`src/rtl/xg_rst_sequencer_pkg.sv`:
```
// Shared types and sizing helpers for the 10G multi-lane reset sequencer.
// Imported by the sequencer top and its debounce sub-block.
package xg_rst_pkg;

  typedef enum logic [2:0] {
    S_HOLD      = 3'd0,
    S_RELEASE   = 3'd1,
    S_WAIT_DONE = 3'd2,
    S_SETTLE    = 3'd3,
    S_RUN       = 3'd4,
    S_FAIL      = 3'd5
  } state_e;

  // Transition precedence inside the FSM, highest first.
  typedef enum int {
    PRIO_SW_PRESS  = 0,
    PRIO_TIMEOUT   = 1,
    PRIO_DONE_LOSS = 2,
    PRIO_NORMAL    = 3
  } prio_e;

  function automatic int clog2_min1(input int v);
    return (v <= 1) ? 1 : $clog2(v);
  endfunction

  // Width of the shared down-counter: it is loaded with (cycles - 1) for every phase.
  function automatic int cnt_w(input int hold, input int stagger, input int timeout,
                               input int settle);
    int m;
    m = hold;
    if (stagger > m) m = stagger;
    if (timeout > m) m = timeout;
    if (settle  > m) m = settle;
    return clog2_min1(m);
  endfunction

endpackage

```
`src/rtl/xg_rst_sequencer_if.sv`:
```
// Board-side bundle of the reset sequencer: push-button, channel resetdone/reset,
// user reset and status/debug outputs.
interface xg_rst_sequencer_if #(
  parameter int NUM_CH  = 2,
  parameter int RETRY_W = 2
);
  logic               sw;
  logic [NUM_CH-1:0]  ch_done;
  logic [NUM_CH-1:0]  ch_rst;
  logic               sys_rst;
  logic               led;
  logic               error;
  logic [RETRY_W-1:0] retry_cnt;
  logic [2:0]         state;

  modport master (
    output sw, ch_done,
    input  ch_rst, sys_rst, led, error, retry_cnt, state
  );

  modport slave (
    input  sw, ch_done,
    output ch_rst, sys_rst, led, error, retry_cnt, state
  );
endinterface

```
`src/rtl/xg_rst_sequencer_debounce.sv`:
```
// Push-button conditioner: 2-flop synchroniser, stable-high counter and a single
// press pulse per button hold (the button must return low to re-arm).
module xg_rst_debounce
  import xg_rst_pkg::*;
#(
  parameter int DEBOUNCE_CYCLES = 65536
) (
  input  logic clk,
  input  logic rst,
  input  logic i_sw,
  output logic o_press
);

  localparam int DW = clog2_min1(DEBOUNCE_CYCLES);
  localparam logic [DW-1:0] LAST = DW'(DEBOUNCE_CYCLES - 1);

  logic          r_meta;
  logic          r_sync;
  logic          r_fired;
  logic          r_press;
  logic [DW-1:0] r_cnt;

  always_ff @(posedge clk or posedge rst) begin
    if (rst) begin
      r_meta  <= 1'b0;
      r_sync  <= 1'b0;
      r_fired <= 1'b0;
      r_press <= 1'b0;
      r_cnt   <= '0;
    end else begin
      // NOTE: non-blocking everywhere here, so each flop samples pre-edge values
      // and the synchroniser really is two stages deep.
      r_meta  <= i_sw;
      r_sync  <= r_meta;
      r_press <= 1'b0;
      if (!r_sync) begin
        r_cnt   <= '0;
        r_fired <= 1'b0;
      end else if (!r_fired) begin
        if (r_cnt == LAST) begin
          r_press <= 1'b1;
          r_fired <= 1'b1;
        end else begin
          r_cnt <= r_cnt + 1'b1;
        end
      end
    end
  end

  assign o_press = r_press;

endmodule

```
`src/rtl/xg_rst_sequencer.sv`:
```
// Staggered PCS/PMA channel reset sequencer with resetdone timeout, bounded retry,
// settle window before user reset release, and switch / done-loss restart.
module xg_rst_sequencer
  import xg_rst_pkg::*;
#(
  parameter int NUM_CH          = 2,
  parameter int HOLD_CYCLES     = 2**24,
  parameter int STAGGER_CYCLES  = 1024,
  parameter int TIMEOUT_CYCLES  = 2**22,
  parameter int SETTLE_CYCLES   = 4096,
  parameter int MAX_RETRY       = 3,
  parameter int DEBOUNCE_CYCLES = 65536,
  parameter int LED_DIV         = 23
) (
  input logic               clk,
  input logic               rst,
  xg_rst_sequencer_if.slave bus
);

  localparam int CW      = cnt_w(HOLD_CYCLES, STAGGER_CYCLES, TIMEOUT_CYCLES, SETTLE_CYCLES);
  localparam int RETRY_W = $clog2(MAX_RETRY + 1);
  localparam int IDX_W   = clog2_min1(NUM_CH);

  localparam logic [CW-1:0]      HOLD_LOAD    = CW'(HOLD_CYCLES - 1);
  localparam logic [CW-1:0]      STAGGER_LOAD = CW'(STAGGER_CYCLES - 1);
  localparam logic [CW-1:0]      TIMEOUT_LOAD = CW'(TIMEOUT_CYCLES - 1);
  localparam logic [CW-1:0]      SETTLE_LOAD  = CW'(SETTLE_CYCLES - 1);
  localparam logic [RETRY_W-1:0] RETRY_MAX    = RETRY_W'(MAX_RETRY);
  localparam logic [IDX_W-1:0]   LAST_CH      = IDX_W'(NUM_CH - 1);

  logic [NUM_CH-1:0]  r_done_meta;
  logic [NUM_CH-1:0]  r_done_sync;
  logic               w_all_done;
  logic               w_sw_press;

  state_e             r_state;
  logic [CW-1:0]      r_cnt;
  logic [IDX_W-1:0]   r_idx;
  logic [NUM_CH-1:0]  r_ch_rst;
  logic               r_sys_rst;
  logic               r_error;
  logic [RETRY_W-1:0] r_retry;
  logic [LED_DIV:0]   r_blink;

  // NOTE: synchronisers are cleared by rst like any other flop so a reset always
  // starts from a known "not done" view of the channels.
  always_ff @(posedge clk or posedge rst) begin
    if (rst) begin
      r_done_meta <= '0;
      r_done_sync <= '0;
      r_blink     <= '0;
    end else begin
      r_done_meta <= bus.ch_done;
      r_done_sync <= r_done_meta;
      r_blink     <= r_blink + 1'b1;
    end
  end

  assign w_all_done = &r_done_sync;

  xg_rst_debounce #(
    .DEBOUNCE_CYCLES (DEBOUNCE_CYCLES)
  ) u_debounce (
    .clk     (clk),
    .rst     (rst),
    .i_sw    (bus.sw),
    .o_press (w_sw_press)
  );

  // One shared down-counter, reloaded with (cycles - 1) on every state entry.
  always_ff @(posedge clk or posedge rst) begin
    if (rst) begin
      r_state   <= S_HOLD;
      r_cnt     <= HOLD_LOAD;
      r_idx     <= '0;
      r_ch_rst  <= '1;
      r_sys_rst <= 1'b1;
      r_error   <= 1'b0;
      r_retry   <= '0;
    end else if (w_sw_press) begin
      r_state   <= S_HOLD;
      r_cnt     <= HOLD_LOAD;
      r_idx     <= '0;
      r_ch_rst  <= '1;
      r_sys_rst <= 1'b1;
      r_error   <= 1'b0;
      r_retry   <= '0;
    end else begin
      case (r_state)
        S_HOLD: begin
          if (r_cnt == '0) begin
            if (NUM_CH == 1) begin
              r_state  <= S_WAIT_DONE;
              r_cnt    <= TIMEOUT_LOAD;
              r_ch_rst <= '0;
            end else begin
              r_state     <= S_RELEASE;
              r_cnt       <= STAGGER_LOAD;
              r_idx       <= IDX_W'(1);
              r_ch_rst[0] <= 1'b0;
            end
          end else begin
            r_cnt <= r_cnt - 1'b1;
          end
        end

        S_RELEASE: begin
          if (r_cnt == '0) begin
            r_ch_rst[r_idx] <= 1'b0;
            if (r_idx == LAST_CH) begin
              r_state <= S_WAIT_DONE;
              r_cnt   <= TIMEOUT_LOAD;
            end else begin
              r_idx <= r_idx + 1'b1;
              r_cnt <= STAGGER_LOAD;
            end
          end else begin
            r_cnt <= r_cnt - 1'b1;
          end
        end

        S_WAIT_DONE: begin
          // Timeout outranks a simultaneous all-done.
          if (r_cnt == '0) begin
            r_ch_rst <= '1;
            if (r_retry == RETRY_MAX) begin
              r_state <= S_FAIL;
              r_error <= 1'b1;
              r_cnt   <= '0;
            end else begin
              r_state <= S_HOLD;
              r_cnt   <= HOLD_LOAD;
              r_retry <= r_retry + 1'b1;
            end
          end else if (w_all_done) begin
            r_state <= S_SETTLE;
            r_cnt   <= SETTLE_LOAD;
          end else begin
            r_cnt <= r_cnt - 1'b1;
          end
        end

        S_SETTLE: begin
          if (!w_all_done) begin
            r_cnt <= SETTLE_LOAD;
          end else if (r_cnt == '0) begin
            r_state   <= S_RUN;
            r_cnt     <= '0;
            r_sys_rst <= 1'b0;
            r_retry   <= '0;
          end else begin
            r_cnt <= r_cnt - 1'b1;
          end
        end

        S_RUN: begin
          if (!w_all_done) begin
            r_state   <= S_HOLD;
            r_cnt     <= HOLD_LOAD;
            r_ch_rst  <= '1;
            r_sys_rst <= 1'b1;
          end
        end

        S_FAIL: begin
          r_ch_rst  <= '1;
          r_sys_rst <= 1'b1;
        end

        default: begin
          r_state   <= S_HOLD;
          r_cnt     <= HOLD_LOAD;
          r_ch_rst  <= '1;
          r_sys_rst <= 1'b1;
        end
      endcase
    end
  end

  assign bus.ch_rst    = r_ch_rst;
  assign bus.sys_rst   = r_sys_rst;
  assign bus.error     = r_error;
  assign bus.retry_cnt = r_retry;
  assign bus.state     = r_state;
  assign bus.led       = (r_state == S_RUN)  ? 1'b1 :
                         (r_state == S_FAIL) ? r_blink[LED_DIV-2] : r_blink[LED_DIV];

endmodule

```
`src/flat_wrapper.sv`:
```
// flat-port wrapper written by rule: the top's interface ports become plain ports
module xg_rst_sequencer_flat import xg_rst_pkg::*;
#(
  parameter int NUM_CH          = 2,
  parameter int HOLD_CYCLES     = 2**24,
  parameter int STAGGER_CYCLES  = 1024,
  parameter int TIMEOUT_CYCLES  = 2**22,
  parameter int SETTLE_CYCLES   = 4096,
  parameter int MAX_RETRY       = 3,
  parameter int DEBOUNCE_CYCLES = 65536,
  parameter int LED_DIV         = 23
)
  (clk, rst, bus_sw, bus_ch_done, bus_ch_rst, bus_sys_rst, bus_led, bus_error, bus_retry_cnt, bus_state);
  xg_rst_sequencer_if #(.NUM_CH(NUM_CH), .RETRY_W((2))) bus_i ();
  input logic clk;
  input logic rst;
  input wire logic [$bits(bus_i.sw)-1:0] bus_sw;
  input wire logic [$bits(bus_i.ch_done)-1:0] bus_ch_done;
  output wire logic [$bits(bus_i.ch_rst)-1:0] bus_ch_rst;
  output wire logic [$bits(bus_i.sys_rst)-1:0] bus_sys_rst;
  output wire logic [$bits(bus_i.led)-1:0] bus_led;
  output wire logic [$bits(bus_i.error)-1:0] bus_error;
  output wire logic [$bits(bus_i.retry_cnt)-1:0] bus_retry_cnt;
  output wire logic [$bits(bus_i.state)-1:0] bus_state;
  assign bus_i.sw = bus_sw;
  assign bus_i.ch_done = bus_ch_done;
  assign bus_ch_rst = bus_i.ch_rst;
  assign bus_sys_rst = bus_i.sys_rst;
  assign bus_led = bus_i.led;
  assign bus_error = bus_i.error;
  assign bus_retry_cnt = bus_i.retry_cnt;
  assign bus_state = bus_i.state;
  xg_rst_sequencer #(.NUM_CH(NUM_CH), .HOLD_CYCLES(HOLD_CYCLES), .STAGGER_CYCLES(STAGGER_CYCLES), .TIMEOUT_CYCLES(TIMEOUT_CYCLES), .SETTLE_CYCLES(SETTLE_CYCLES), .MAX_RETRY(MAX_RETRY), .DEBOUNCE_CYCLES(DEBOUNCE_CYCLES), .LED_DIV(LED_DIV)) u_core (.clk(clk), .rst(rst), .bus(bus_i));
endmodule
```
`config.mk`:
```
export PLATFORM = ihp-sg13g2
export DESIGN_NAME = xg_rst_sequencer_flat
export DESIGN_NICKNAME = d
export VERILOG_FILES = /design/src/rtl/xg_rst_sequencer_pkg.sv /design/src/rtl/xg_rst_sequencer_if.sv /design/src/rtl/xg_rst_sequencer_debounce.sv /design/src/rtl/xg_rst_sequencer.sv /design/src/flat_wrapper.sv
export SDC_FILE = /design/constraint.sdc
export NUM_CORES = 1
export LEC_CHECK = 0
export BUFFER_PORTS_ARGS = -buffer_cell sg13g2_buf_1
export CORE_MARGIN = 17
export CORE_UTILIZATION = 45
export CTS_CLUSTER_SIZE = 6
export DETAILED_ROUTE_END_ITERATION = 10
export PLACE_DENSITY = 0.62
export SETUP_SLACK_MARGIN = 0.3
export SLEW_MARGIN = 20
export SYNTH_ARGS = -nofsm -noshare
export SYNTH_HDL_FRONTEND = slang
export SYNTH_SLANG_ARGS = --single-unit
```
`constraint.sdc`:
```
create_clock -name clk -period 3.6 [get_ports clk]
set_input_delay 0.18 -clock clk [delete_from_list [all_inputs] [get_ports clk]]
set_output_delay 0.18 -clock clk [all_outputs]
set_load 0.01 [all_outputs]
```
Word level (Yosys, flattened, before mapping). Cells that the tools add are included.

Register bits after elaboration: 82. Output and inout bits: 10.

Add/subtract/negate cells: 5. Magnitude comparators: 2. Equal/unequal tests: 22. Muxes and demuxes: 60. Bitwise operators: 2. Reduce and logical (&&, ||, !) cells: 20.

Operators by type and width (number): $mux 24 (9); $pmux 24 s6 (1); $mux 16 (3); $mux 3 (10); $add 24x1->24 const B (1); $logic_not 24->1 (1); $sub 24x1->24 const B (1); $mux 22 (1); $mux 1 (20); $mux 2 (9); $ne 3x2->1 const B (6); $pmux 3 s6 (1); $add 16x1->16 const B (1); $eq 16x16->1 const B (1); $reduce_and 5->1 (2); $ne 2x2->1 const B (4); $reduce_and 4->1 (2); $reduce_and 8->1 (1); $eq 3x2->1 const B (2); $eq 3x3->1 const B (2); $ne 3x3->1 const B (2); $reduce_and 2->1 (3); $reduce_and 3->1 (2); $reduce_bool 2->1 (3); 21 further kinds (23).

Depth between registers and ports, before layout. Gate-level depths: netlist of run 1.

Word-level depth: 9. Gate-level depth with buffers: 9. Depth with buffers taken out: 6.

By module. From an unflattened synthesis of run 1, not the netlist that was laid out.

Cell total of the unflattened synthesis: 474. Area, all modules: 7789.1 µm².

By module, submodules not included: xg_rst_sequencer (times used 1, cells each 364, area an instance 5909.4 µm², sequential area each 3037.3 µm²); xg_rst_debounce (times used 1, cells each 110, area an instance 1879.7 µm², sequential area each 979.8 µm²).

Worst setup path before layout of run 1. No wires, ideal clock.

Kind: reg-to-reg. From: reg u_core.r_blink[1]. To: reg u_core.r_blink[23]. Library setup time: 0.122 ns. Data arrival time: 1.337 ns. Data required time: 3.478 ns. Setup slack: 2.141 ns. Cell stages (with the launch flop): 9. Buffers on the path: 2. Cell sequence: dfrbpq_1 > and4_1 > buf_8 > nand4_1 > nor4_2 > and4_1 > buf_8 > nand4_1 > xnor2_1.

Cells in the longest elaborated chain, start to end: 1.

Ends and longest elaborated chain: from (decl) (RTL line xg_rst_sequencer.sv:43) `logic [LED_DIV:0] r_blink;`; from (signal assigned) (RTL line xg_rst_sequencer.sv:55) `r_blink <= r_blink + 1'b1;`; $add 24x1->24 (RTL line xg_rst_sequencer.sv:55).

No other way between the ends. A chain may end at the register's enable or synchronous reset.

Final worst setup path of run 1.
From: reg u_core.r_state[0], in the netlist u_core.bus.state[0]. To: reg u_core.r_cnt[20].

Cells in the longest elaborated chain, start to end: 3. Elaborated cells between the ends (all ways): 11. Those cells by class: eq/ne: 7; mux: 2; reduce/logical: 2.

Ends and longest elaborated chain: from (decl) (RTL line xg_rst_sequencer.sv:36) `state_e r_state;`; from (signal assigned) (RTL line xg_rst_sequencer.sv:73) `r_state <= S_HOLD;`; from (signal assigned) (RTL line xg_rst_sequencer.sv:81) `r_state <= S_HOLD;`; from (signal assigned) (RTL line xg_rst_sequencer.sv:93) `r_state <= S_WAIT_DONE;`; $eq 3x3->1, or another cell as far along (RTL line xg_rst_sequencer.sv:89) `case (r_state)`; $pmux 24 s6, or another cell as far along (RTL line xg_rst_sequencer.sv:89); $mux 24 / $reduce_and 2->1 (equally long branches); to (signal assigned) (RTL line xg_rst_sequencer.sv:103) `r_cnt <= r_cnt - 1'b1;`; to (signal assigned) (RTL line xg_rst_sequencer.sv:118) `r_cnt <= r_cnt - 1'b1;`; to (signal assigned) (RTL line xg_rst_sequencer.sv:139) `r_cnt <= r_cnt - 1'b1;`; to (decl) (RTL line xg_rst_sequencer.sv:37) `logic [CW-1:0] r_cnt;`.

Parallel ways exist; a longest one is shown, timed or not.

==> qor.yml, run 1 <==
run_status:
  run_status: "finished, violations left"
  violated_checks: "fanout limit"
power_and_ir_drop:
  total_switching_power_w: 0.0002683
  power_report.internal_total_w: 0.001580
  reported_leakage_power_nw: 572.4
  share_clk_of_total_power_pct: 32.3
  power_frac_comb_pct: 1.3
  sequentialPowerShare_pct: 66.4
  switching_share_pct: 14.51
  ir_drop_uv: 3571
  cellPowerDensity_nw_per_um2: 219.8
routing:
  detailedRoute.firstPassIterationCount: 4
  detail_route.wirelength_um: 12140
  route.metal4.wl_um: 334
  wl_metal3_um: 5485
  top_signal_layer_used: "Metal4"
  detail-route-antenna-nets: 0
  route.layer.metal2.wl_um: 6323
  post_drt_wl_per_cell_um: 23.08
  routed_via_density: 6.483
  detailedRoute.firstIterationViolations: 159
  via_count: 3410
  drc: 0
die:
  start_util_pct: 46.60
  fp.dieArea_um2: 27820
  floorplan.die.width_um: 166.8
  floorplan.io_pins: 15
  dieHeight_um: 166.8
  row_count: 34
  n_tap_cell: 0
  placeableCoreArea_um2: 17030
placed_design:
  gp_congestion: 0.4766
  place.detailed.instances: 492
  place.port_buffers: 14
  dp_hpwl_um: 8807
synthesis:
  synthesis.area_per_instance_um2: 16.63
  number_of_instances_in_the_synthesized_netlist: 477
  postSynthNetCount: 482
  mappedNetlistArea_um2: 7934
  synthDominantCellAreaShare_pct: 50.63
  post_synth_main_area_contributors: "sg13g2_dfrbpq_1 51%, sg13g2_a21oi_1 4.5%, sg13g2_xnor2_1 4.4%"
  synth.distinct_cells: 32
  synthDominantAreaCellType: "sg13g2_dfrbpq_1"
  ys_seq_area_share_pct: 50.63
  synth-warning-count: 1
  ys_ff_latch: 82
clock_tree:
  tritoncts_clock_tree: "built"
  cts_max_path_buffers: 2
  post-cts-setup-buffer-count: 0
  htree_levels: 4
  clock_sinks: 82
  clock_pin_slew_on_the_worst_setup_and_hold_paths_ns: 0.04
  cts.hold.buffers_added: 3
  post_cts.resized_instances: 0
  cts_root_buffer: "sg13g2_buf_4"
  numCtsBuffers: 17
  clkLatencyLatePin_ns: 0.33
timing:
  fin_skew_ns: 0.007403
  finalSetupViolations: 0
  finalHoldViolCount: 0
  min_period_over_period_pct: 51.86
  max_freq_mhz: 535.6
  transition_time_at_the_pin_with_the_least_slew_margin_ns: 0.5288
  final_period_minus_worst_setup_slack_ns: 1.867
  timing.final.max_slew_violations: 0
  tns_ns: 0
  drv_fanout: 1
  slew-limit-headroom_pct: 78.91
  rsz0062_at_grt: "no"
cells_and_area:
  share_of_final_layout_standard_cells_stronger_than_drive_strength_1_pct: 5.323
  final-instance-count-excl-fill: 526
  flow.area_growth_from_synthesis_pct: 5.968
  finalNetCount: 519
  insertedDiodeCount: 0
worst_setup_path:
  crit_fanout: 8
  worstSetupPathType: "reg2reg"
  worstSetupStartpoint: "u_core.bus.state[0]"
  worst-r2r-setup-slack_ns: 1.73
  regToRegStartpoint: "u_core.bus.state[0]"
  cp-start-kind: "register"
  cp.arrival_ns: 2.07
  timing.critical_path.to_type: "register"
  cp.required_ns: 3.81
global_routing:
  number_of_global_route_vias_before_repair: 3502
  grt_remaining_overflow: 0
  pin_count_of_the_biggest_net_entering_global_routing: 17
  antenna_found_initial: 0
  grt_first_pass_wirelength_um: 20530
  grt_util_all_layers_pct: 6.244
worst_hold_path:
  hp-class: "in2async"
run:
  maxCapViolCount: 0
[logic make-up after synthesis]
group / count (synthesis) / synth area share [%]
AOI/OAI and AO/OA: 96 / 12.16
buffers and inverters: 56 / 6.426
xor gates and xnor gates: 37 / 6.769
and+or+nand+nor: 206 / 24.01
DFF: 82 / 50.63
[cell usage after synthesis (all sizes together)]
| cell | count |
|---|---|
| dfrbpq | 82 |
| nand2 | 46 |
| a21oi | 41 |
| nor2 | 35 |
| o21ai | 31 |
| buf | 29 |
| nand3 | 29 |
| inv | 27 |
| xnor2 | 24 |
| nand4 | 18 |
| nor3 | 18 |
| and2 | 15 |
| xor2 | 13 |
| a21o | 12 |
| nand2b | 9 |
| nor2b | 9 |
| nor4 | 8 |
| a22oi | 7 |
| and4 | 6 |
| a221oi | 5 |
| nand3b | 4 |
| or2 | 4 |
| or3 | 3 |
| and3 | 2 |
[path summary, 6_finish.rpt]
| path | depth (start not counted) | to |
|---|---|---|
| worst max-delay path | 7 | u_core.r_cnt[20] |
| worst min-delay path | 2 | u_core.bus.error |
| worst max register to register | 7 | u_core.r_cnt[20] |
| worst min register to register | 0 | u_core.r_done_sync[1] |
| max in group asynchronous | 5 | u_core.u_debounce.r_cnt[10] |
| min in group clk | 0 | u_core.r_done_sync[1] |
[cell type report]
type	instances	area, um^2
clock buffers	17	391.9
inverters	27	147.0
multi-input cells	339	3407
clock inverters	14	76.20
flip-flops and latches	82	4017
repair buffers	47	368.3
fillers	1004	8618
[registers in the layout, indices dropped and copies added, names as in the netlist]
name	count
u_core.u_debounce.r_fired	1
u_core.bus.ch_rst	2
u_core.bus.state	3
u_core.u_debounce.r_meta	1
u_core.u_debounce.r_sync	1
u_core.r_done_sync	2
u_core.r_cnt	24
u_core.bus.sys_rst	1
u_core.r_blink	24
u_core.r_done_meta	2
u_core.r_idx	1
u_core.u_debounce.o_press	1
u_core.bus.retry_cnt	2
u_core.bus.error	1
u_core.u_debounce.r_cnt	16
[power by group through the flow]
stage | registers [W] | clock network (W) | logic, W
CTS | 0.00123 | 0.000617 | 0.0000253
detailed placement | 0.00124 | 0 | 0.0000232
finish | 0.00123 | 0.000596 | 0.0000246
floorplan | 0.00124 | 0 | 0.0000152
global route | 0.00123 | 0.000656 | 0.0000278
global placement | 0.00124 | 0 | 0.0000233
[stage by stage]
step           power (W)  hold slack, ns  utilization [%]  setup slack, ns  cell area, um^2
2_1_floorplan   0.001258          0.1836                -            1.791             7934
3_3_place_gp    0.001264          0.1853            46.34            1.790             7891
3_5_place_dp    0.001264          0.1845            46.34            1.773             7891
4_1_cts         0.001869          0.1317            49.38            1.762             8408
5_1_grt         0.001910          0.1298            49.38            1.543             8408
6_report        0.001848          0.1425            49.38            1.733             8408
[routing by layer]
metal / vias to the layer above / global-route usage, %
Metal2: 1563 / 15.87
Metal3: 55 / 9.823
Metal1: 1792 / -
Metal4: 0 / 0
Metal5: - / 0
[layout by cell type (no fill, tap or decap), types with 4 or more instances in the layout]
| cell type | instances |
|---|---|
| sg13g2_dfrbpq_1 | 82 |
| sg13g2_nand2_1 | 45 |
| sg13g2_buf_1 | 44 |
| sg13g2_inv_1 | 41 |
| sg13g2_a21oi_1 | 39 |
| sg13g2_nor2_1 | 34 |
| sg13g2_o21ai_1 | 31 |
| sg13g2_nand3_1 | 29 |
| sg13g2_xnor2_1 | 24 |
| sg13g2_nand4_1 | 18 |
| sg13g2_nor3_1 | 17 |
| sg13g2_buf_8 | 16 |
| sg13g2_and2_1 | 15 |
| sg13g2_xor2_1 | 13 |
| sg13g2_a21o_1 | 12 |
| sg13g2_nor2b_1 | 9 |
| sg13g2_nand2b_1 | 9 |
| sg13g2_a22oi_1 | 7 |
| sg13g2_nor4_2 | 5 |
| sg13g2_a221oi_1 | 5 |
| sg13g2_and4_1 | 5 |
| sg13g2_nand3b_1 | 4 |
| sg13g2_or2_1 | 4 |
[worst max-delay path, cell delays in order (launching register included)]
cell             delay, ns
sg13g2_dfrbpq_1       0.26
sg13g2_inv_1          0.17
sg13g2_xnor2_1        0.19
sg13g2_a221oi_1       0.50
sg13g2_buf_1          0.27
sg13g2_nand3_1        0.18
sg13g2_nor3_1         0.11
sg13g2_nor3_1         0.06
Note: power is estimated with default switching activity, not from simulation.
==> run 2: changes to the inputs <==
PLACE_DENSITY = 0.64   (was 0.62)
clock period = 1.58 ns   (was 3.6 ns; I/O delays follow)
==> qor.yml, run 2 (synthesis gave the netlist of run 1 again) <==
timing:
  timing.final.max_slew_violations: 0
  max_freq_mhz: 674.7
  drv_fanout: 1
  fin_skew_ns: 0.005820
  final_period_minus_worst_setup_slack_ns: 1.482
  hold_ws_ns: 0.04914
  transition_time_at_the_pin_with_the_least_slew_margin_ns: 0.2474
  slew-limit-headroom_pct: 90.13
  finalHoldViolCount: 0
  min_period_over_period_pct: 93.80
  rsz0062_at_grt: "yes"
  finalSetupViolations: 0
worst_setup_path:
  crit_fanout: 8
  r2r_cells: 9
  r2r-end: "u_core.r_cnt[8]"
  worst_setup_path_endpoint: "u_core.r_cnt[8]"
  timing.critical_path.slowest_stage_cell: "sg13g2_dfrbpq_1"
  worstSetupPathType: "reg2reg"
  cp-start-kind: "register"
  path_cells: "nand4_1 -> buf_2 -> nor4_2 -> buf_2 -> a221oi_1 -> a21oi_2 -> buf_1 -> o21ai_1 -> a21o_1"
  cp.required_ns: 1.80
  regToRegStartpoint: "u_core.r_cnt[4]"
  worst-r2r-setup-slack_ns: 0.1
  cp.arrival_ns: 1.71
  timing.critical_path.to_type: "register"
  crit_top_cell: "sg13g2_buf_2"
  worstSetupStartpoint: "u_core.r_cnt[4]"
  worst_path_largest_cell_delay_ns: 0.20
cells_and_area:
  largest_registers: "u_core.r_blink (24), u_core.r_cnt (24), u_core.u_debounce.r_cnt (16)"
  layout.core_utilization_pct: 54.19
  insertedDiodeCount: 0
  flow.area_growth_from_synthesis_pct: 16.28
  design_area_um2: 9226
  layout_commonest_cell: "sg13g2_buf_1"
  layout_common_cells: "92 x sg13g2_buf_1, 66 x sg13g2_dfrbpq_1, 40 x sg13g2_nand2_1, 40 x sg13g2_inv_1"
  fill_cells: 941
  share_of_final_layout_standard_cells_stronger_than_drive_strength_1_pct: 16.42
  finalNetCount: 589
power_and_ir_drop:
  power_frac_comb_pct: 1.4
  switching_share_pct: 14.66
  ir_drop_uv: 5070
  reported_leakage_power_nw: 536.7
  total_switching_power_w: 0.0006207
  power_report.internal_total_w: 0.003613
  share_clk_of_total_power_pct: 32.4
  sequentialPowerShare_pct: 66.2
  cellPowerDensity_nw_per_um2: 459.0
global_routing:
  grt_first_pass_wirelength_um: 21560
  antenna_found_initial: 0
  grt_util_all_layers_pct: 6.576
  grt_remaining_overflow: 0
  pin_count_of_the_biggest_net_entering_global_routing: 17
  number_of_global_route_vias_before_repair: 3649
clock_tree:
  tritoncts_clock_tree: "built"
  htree_levels: 4
  clkLatencyLatePin_ns: 0.34
  cts_root_buffer: "sg13g2_buf_4"
  clock_sinks: 82
  cts_max_path_buffers: 2
  clock_pin_slew_on_the_worst_setup_and_hold_paths_ns: 0.04
  numCtsBuffers: 17
die:
  fp.dieArea_um2: 27820
  floorplan.io_pins: 15
  start_util_pct: 46.60
  dieHeight_um: 166.8
  floorplan.die.width_um: 166.8
  n_tap_cell: 0
  row_count: 34
  placeableCoreArea_um2: 17030
placed_design:
  dp_hpwl_um: 9600
  place.port_buffers: 14
  standard_cell_area_after_detailed_placement_um2: 8090
  gp_congestion: 0.4728
routing:
  via_count: 3727
  post_drt_wl_per_cell_um: 22.98
  detailedRoute.firstIterationViolations: 298
  detail_route.wirelength_um: 13720
  drc: 0
  detail-route-antenna-nets: 0
  detailedRoute.firstPassIterationCount: 4
  routed_via_density: 6.243
run_status:
  violated_checks: "fanout limit"
  run_status: "finished, violations left"
worst_hold_path:
  hp-class: "in2async"
run:
  maxCapViolCount: 0
run 2: changes by cell type in the layout (fill, tap and decap cells not counted), moves of 6 or more:
| cell | previous run | this run |
|---|---|---|
| sg13g2_buf_2 | 0 | 16 |
| sg13g2_dfrbpq_2 | 0 | 16 |
| sg13g2_nor3_1 | 17 | 11 |
| sg13g2_buf_1 | 44 | 92 |
| sg13g2_nor3_2 | 1 | 7 |
| sg13g2_a21oi_2 | 2 | 12 |
| sg13g2_a21oi_1 | 39 | 29 |
| sg13g2_dfrbpq_1 | 82 | 66 |
run 2: worst min-delay path by stage:
stage                    from                  endpoint  slack [ns]  cells past startpoint
4_1_cts                   rst        u_core.r_blink[17]        0.05                      2
3_3_place_gp           bus_sw  u_core.u_debounce.r_meta        0.16                      1
2_1_floorplan  bus_ch_done[0]     u_core.r_done_meta[0]        0.11                      0
3_5_place_dp           bus_sw  u_core.u_debounce.r_meta        0.16                      1
6_report                  rst        u_core.r_blink[17]        0.05                      2
5_1_grt                   rst        u_core.r_blink[16]        0.05                      2
run 2: layer usage:
layer   vias up  global-route usage, %  routed length [um]
Metal1     1938                      -                   -
Metal2     1689                  16.85                7356
Metal3      100                  10.03                5777
Metal4        0                 0.2773                 585
Metal5        -                      0                   0
run 2: through the flow:
step | std cells | setup WS, ns | TNS (ns) | total power, W
after floorplan | 477 | 0.1612 | 0 | 0.002862
after global placement | 519 | 0.1446 | 0 | 0.002883
after detailed placement | 519 | 0.06522 | 0 | 0.002884
after CTS | 574 | 0.1837 | 0 | 0.004264
after global routing | 597 | -0.001533 | -0.002092 | 0.004356
final | 597 | 0.09796 | 0 | 0.004234
run 2: critical path: cells and delay by family, from the launching register on:
family	cells	cell delay [ns]
compound gates	4	0.48
flops	1	0.20
buf+inv	3	0.37
simple gates	2	0.32
run 2: layout make-up:
class / count / area (um^2) / area share, %
flip-flops and latches: 82 / 4046 / 43.85
multi-input cells: 339 / 3563 / 38.62
repair buffers: 117 / 992.5 / 10.76
clock buffers: 18 / 399.2 / 4.326
inverters: 27 / 148.8 / 1.613
clock inverters: 14 / 76.20 / 0.8260
run 2: repair_timing:
action	4_1_cts	5_1_grt
setup buffers	20	23
pin swaps	18	32
resized for setup	20	48
endpoints found under the hold margin	3	0
setup endpoints to repair	51	54
hold buffers	3	0
run 2: power by group through the flow:
| stage | registers [W] | clock network [W] | logic [W] |
|---|---|---|---|
| finish | 0.00280 | 0.00137 | 0.0000607 |
| global route | 0.00280 | 0.00149 | 0.0000682 |
| CTS | 0.00280 | 0.00140 | 0.0000614 |
| detailed placement | 0.00283 | 0 | 0.0000569 |
| global placement | 0.00283 | 0 | 0.0000555 |
| floorplan | 0.00283 | 0 | 0.0000347 |
==> run 3: changes to the inputs <==
SETUP_SLACK_MARGIN = not set   (was 0.3)
==> qor.yml, run 3 (synthesis gave the netlist of run 1 again) <==
routing:
  wl_metal3_um: 5731
  detailedRoute.firstPassIterationCount: 4
  routed_via_density: 6.210
  route.metal4.wl_um: 245
  post_drt_wl_per_cell_um: 22.51
  route.layer.metal2.wl_um: 6584
  detail_route.wirelength_um: 12560
  via_count: 3465
  drc: 0
  detail-route-antenna-nets: 0
  detailedRoute.firstIterationViolations: 161
power_and_ir_drop:
  sequentialPowerShare_pct: 66.3
  power_report.internal_total_w: 0.003604
  share_clk_of_total_power_pct: 32.2
  switching_share_pct: 14.57
  power_frac_comb_pct: 1.5
  total_switching_power_w: 0.0006148
  cellPowerDensity_nw_per_um2: 486.7
  ir_drop_uv: 9630
  total_power_w: 0.004219
  reported_leakage_power_nw: 564.5
die:
  n_tap_cell: 0
  dieHeight_um: 166.8
  row_count: 34
  floorplan.die.width_um: 166.8
  placeableCoreArea_um2: 17030
  floorplan.io_pins: 15
  fp.dieArea_um2: 27820
  start_util_pct: 46.60
timing:
  final_period_minus_worst_setup_slack_ns: 1.532
  min_period_over_period_pct: 96.94
  timing.final.max_slew_violations: 0
  drv_fanout: 1
  finalHoldViolCount: 0
  finalSetupViolations: 0
  transition_time_at_the_pin_with_the_least_slew_margin_ns: 0.3304
  slew-limit-headroom_pct: 86.82
  fin_skew_ns: 0.003735
  max_freq_mhz: 652.9
worst_setup_path:
  worstSetupPathType: "reg2reg"
  worstSetupStartpoint: "u_core.r_cnt[10]"
  r2r-end: "u_core.r_cnt[6]"
  r2r_cells: 7
  cp.required_ns: 1.78
  cp.arrival_ns: 1.74
  worst-r2r-setup-slack_ns: 0.05
  timing.critical_path.to_type: "register"
  crit_fanout: 7
  regToRegStartpoint: "u_core.r_cnt[10]"
  cp-start-kind: "register"
clock_tree:
  clock_pin_slew_on_the_worst_setup_and_hold_paths_ns: 0.04
  tritoncts_clock_tree: "built"
  cts_max_path_buffers: 2
  htree_levels: 4
  numCtsBuffers: 17
  cts_root_buffer: "sg13g2_buf_4"
  clkLatencyLatePin_ns: 0.33
  clock_sinks: 82
worst_hold_path:
  min_delay_path_depth: 0
  hp-class: "reg2reg"
  min-delay-start: "u_core.r_done_meta[1]"
  hold_end: "u_core.r_done_sync[1]"
cells_and_area:
  sequential_cell_area_um2: 4023
  design_area_um2: 8669
  insertedDiodeCount: 0
  flow.area_growth_from_synthesis_pct: 9.261
  largest_registers: "u_core.r_blink (24), u_core.r_cnt (24), u_core.u_debounce.r_cnt (16)"
  layout.core_utilization_pct: 50.92
  fill_cells: 967
  layout_commonest_cell: "sg13g2_dfrbpq_1"
  multiInputGateArea_um2: 3407
  layout_common_cells: "79 x sg13g2_dfrbpq_1, 68 x sg13g2_buf_1, 45 x sg13g2_nand2_1"
  finalNetCount: 551
  share_of_final_layout_standard_cells_stronger_than_drive_strength_1_pct: 7.168
global_routing:
  number_of_global_route_vias_before_repair: 3493
  grt_first_pass_wirelength_um: 20840
  antenna_found_initial: 0
  pin_count_of_the_biggest_net_entering_global_routing: 17
  grt_util_all_layers_pct: 6.255
  grt_remaining_overflow: 0
placed_design:
  dp_hpwl_um: 9199
  place.port_buffers: 14
  standard_cell_area_after_detailed_placement_um2: 8034
  gp_congestion: 0.4772
run_status:
  violated_checks: "fanout limit"
  run_status: "finished, violations left"
run:
  maxCapViolCount: 0
[run 3: critical path, stage by stage (launching register included)]
cell,delay (ns)
sg13g2_dfrbpq_1,0.23
sg13g2_nand4_1,0.24
sg13g2_nor4_2,0.21
sg13g2_buf_1,0.13
sg13g2_and2_1,0.19
sg13g2_nand3_1,0.20
sg13g2_nor2b_1,0.12
sg13g2_o21ai_1,0.08
[run 3: worst max path at each step]
stage                               to  slack, ns  cells past startpoint
floorplan           u_core.r_blink[23]       0.12                      8
global placement       u_core.r_cnt[2]       0.07                      7
detailed placement    u_core.r_cnt[19]       0.04                      8
CTS                   u_core.r_cnt[19]       0.02                      8
global route          u_core.r_cnt[19]      -0.03                      8
finish                 u_core.r_cnt[6]       0.05                      7
[run 3: timing repair]
action / in CTS / in global routing
resized for setup: 0 / 6
endpoints found under the setup margin: 0 / 24
setup buffers: 0 / 12
hold endpoints to repair: 4 / 0
hold buffers: 4 / 0
[run 3: layer usage]
layer   part of all wire (%)  global-route usage [%]  vias up
Metal1                     -                       -     1856
Metal2                    52                   15.30     1553
Metal3                    46                   10.21       56
Metal4                   2.0                  0.1142        0
Metal5                     0                       0        -
[run 3: power groups by stage]
stage          Combinational, W  Clock, W  Sequential [W]
6_report              0.0000614   0.00136         0.00280
5_1_grt               0.0000688   0.00148         0.00280
4_1_cts               0.0000628   0.00140         0.00280
3_5_place_dp          0.0000569         0         0.00283
3_3_place_gp          0.0000556         0         0.00283
2_1_floorplan         0.0000347         0         0.00283
[run 3: metrics by stage]
step                instances  hold slack, ns  setup WS, ns  TNS (ns)
floorplan                 477          0.1112        0.1208         0
global placement          511          0.1645       0.07310         0
detailed placement        511          0.1631       0.03918         0
CTS                       546          0.1843       0.01757         0
global route              558          0.1802      -0.02601  -0.04247
finish                    558          0.1939       0.04834         0
[run 3: cell type report]
| type | count | share of cell area [%] |
|---|---|---|
| sequential | 82 | 46.40 |
| multi-input combinational | 339 | 39.31 |
| timing repair buffer | 79 | 7.179 |
| clock buffer | 17 | 4.521 |
| inverter | 27 | 1.716 |
| clock inverter | 14 | 0.8790 |
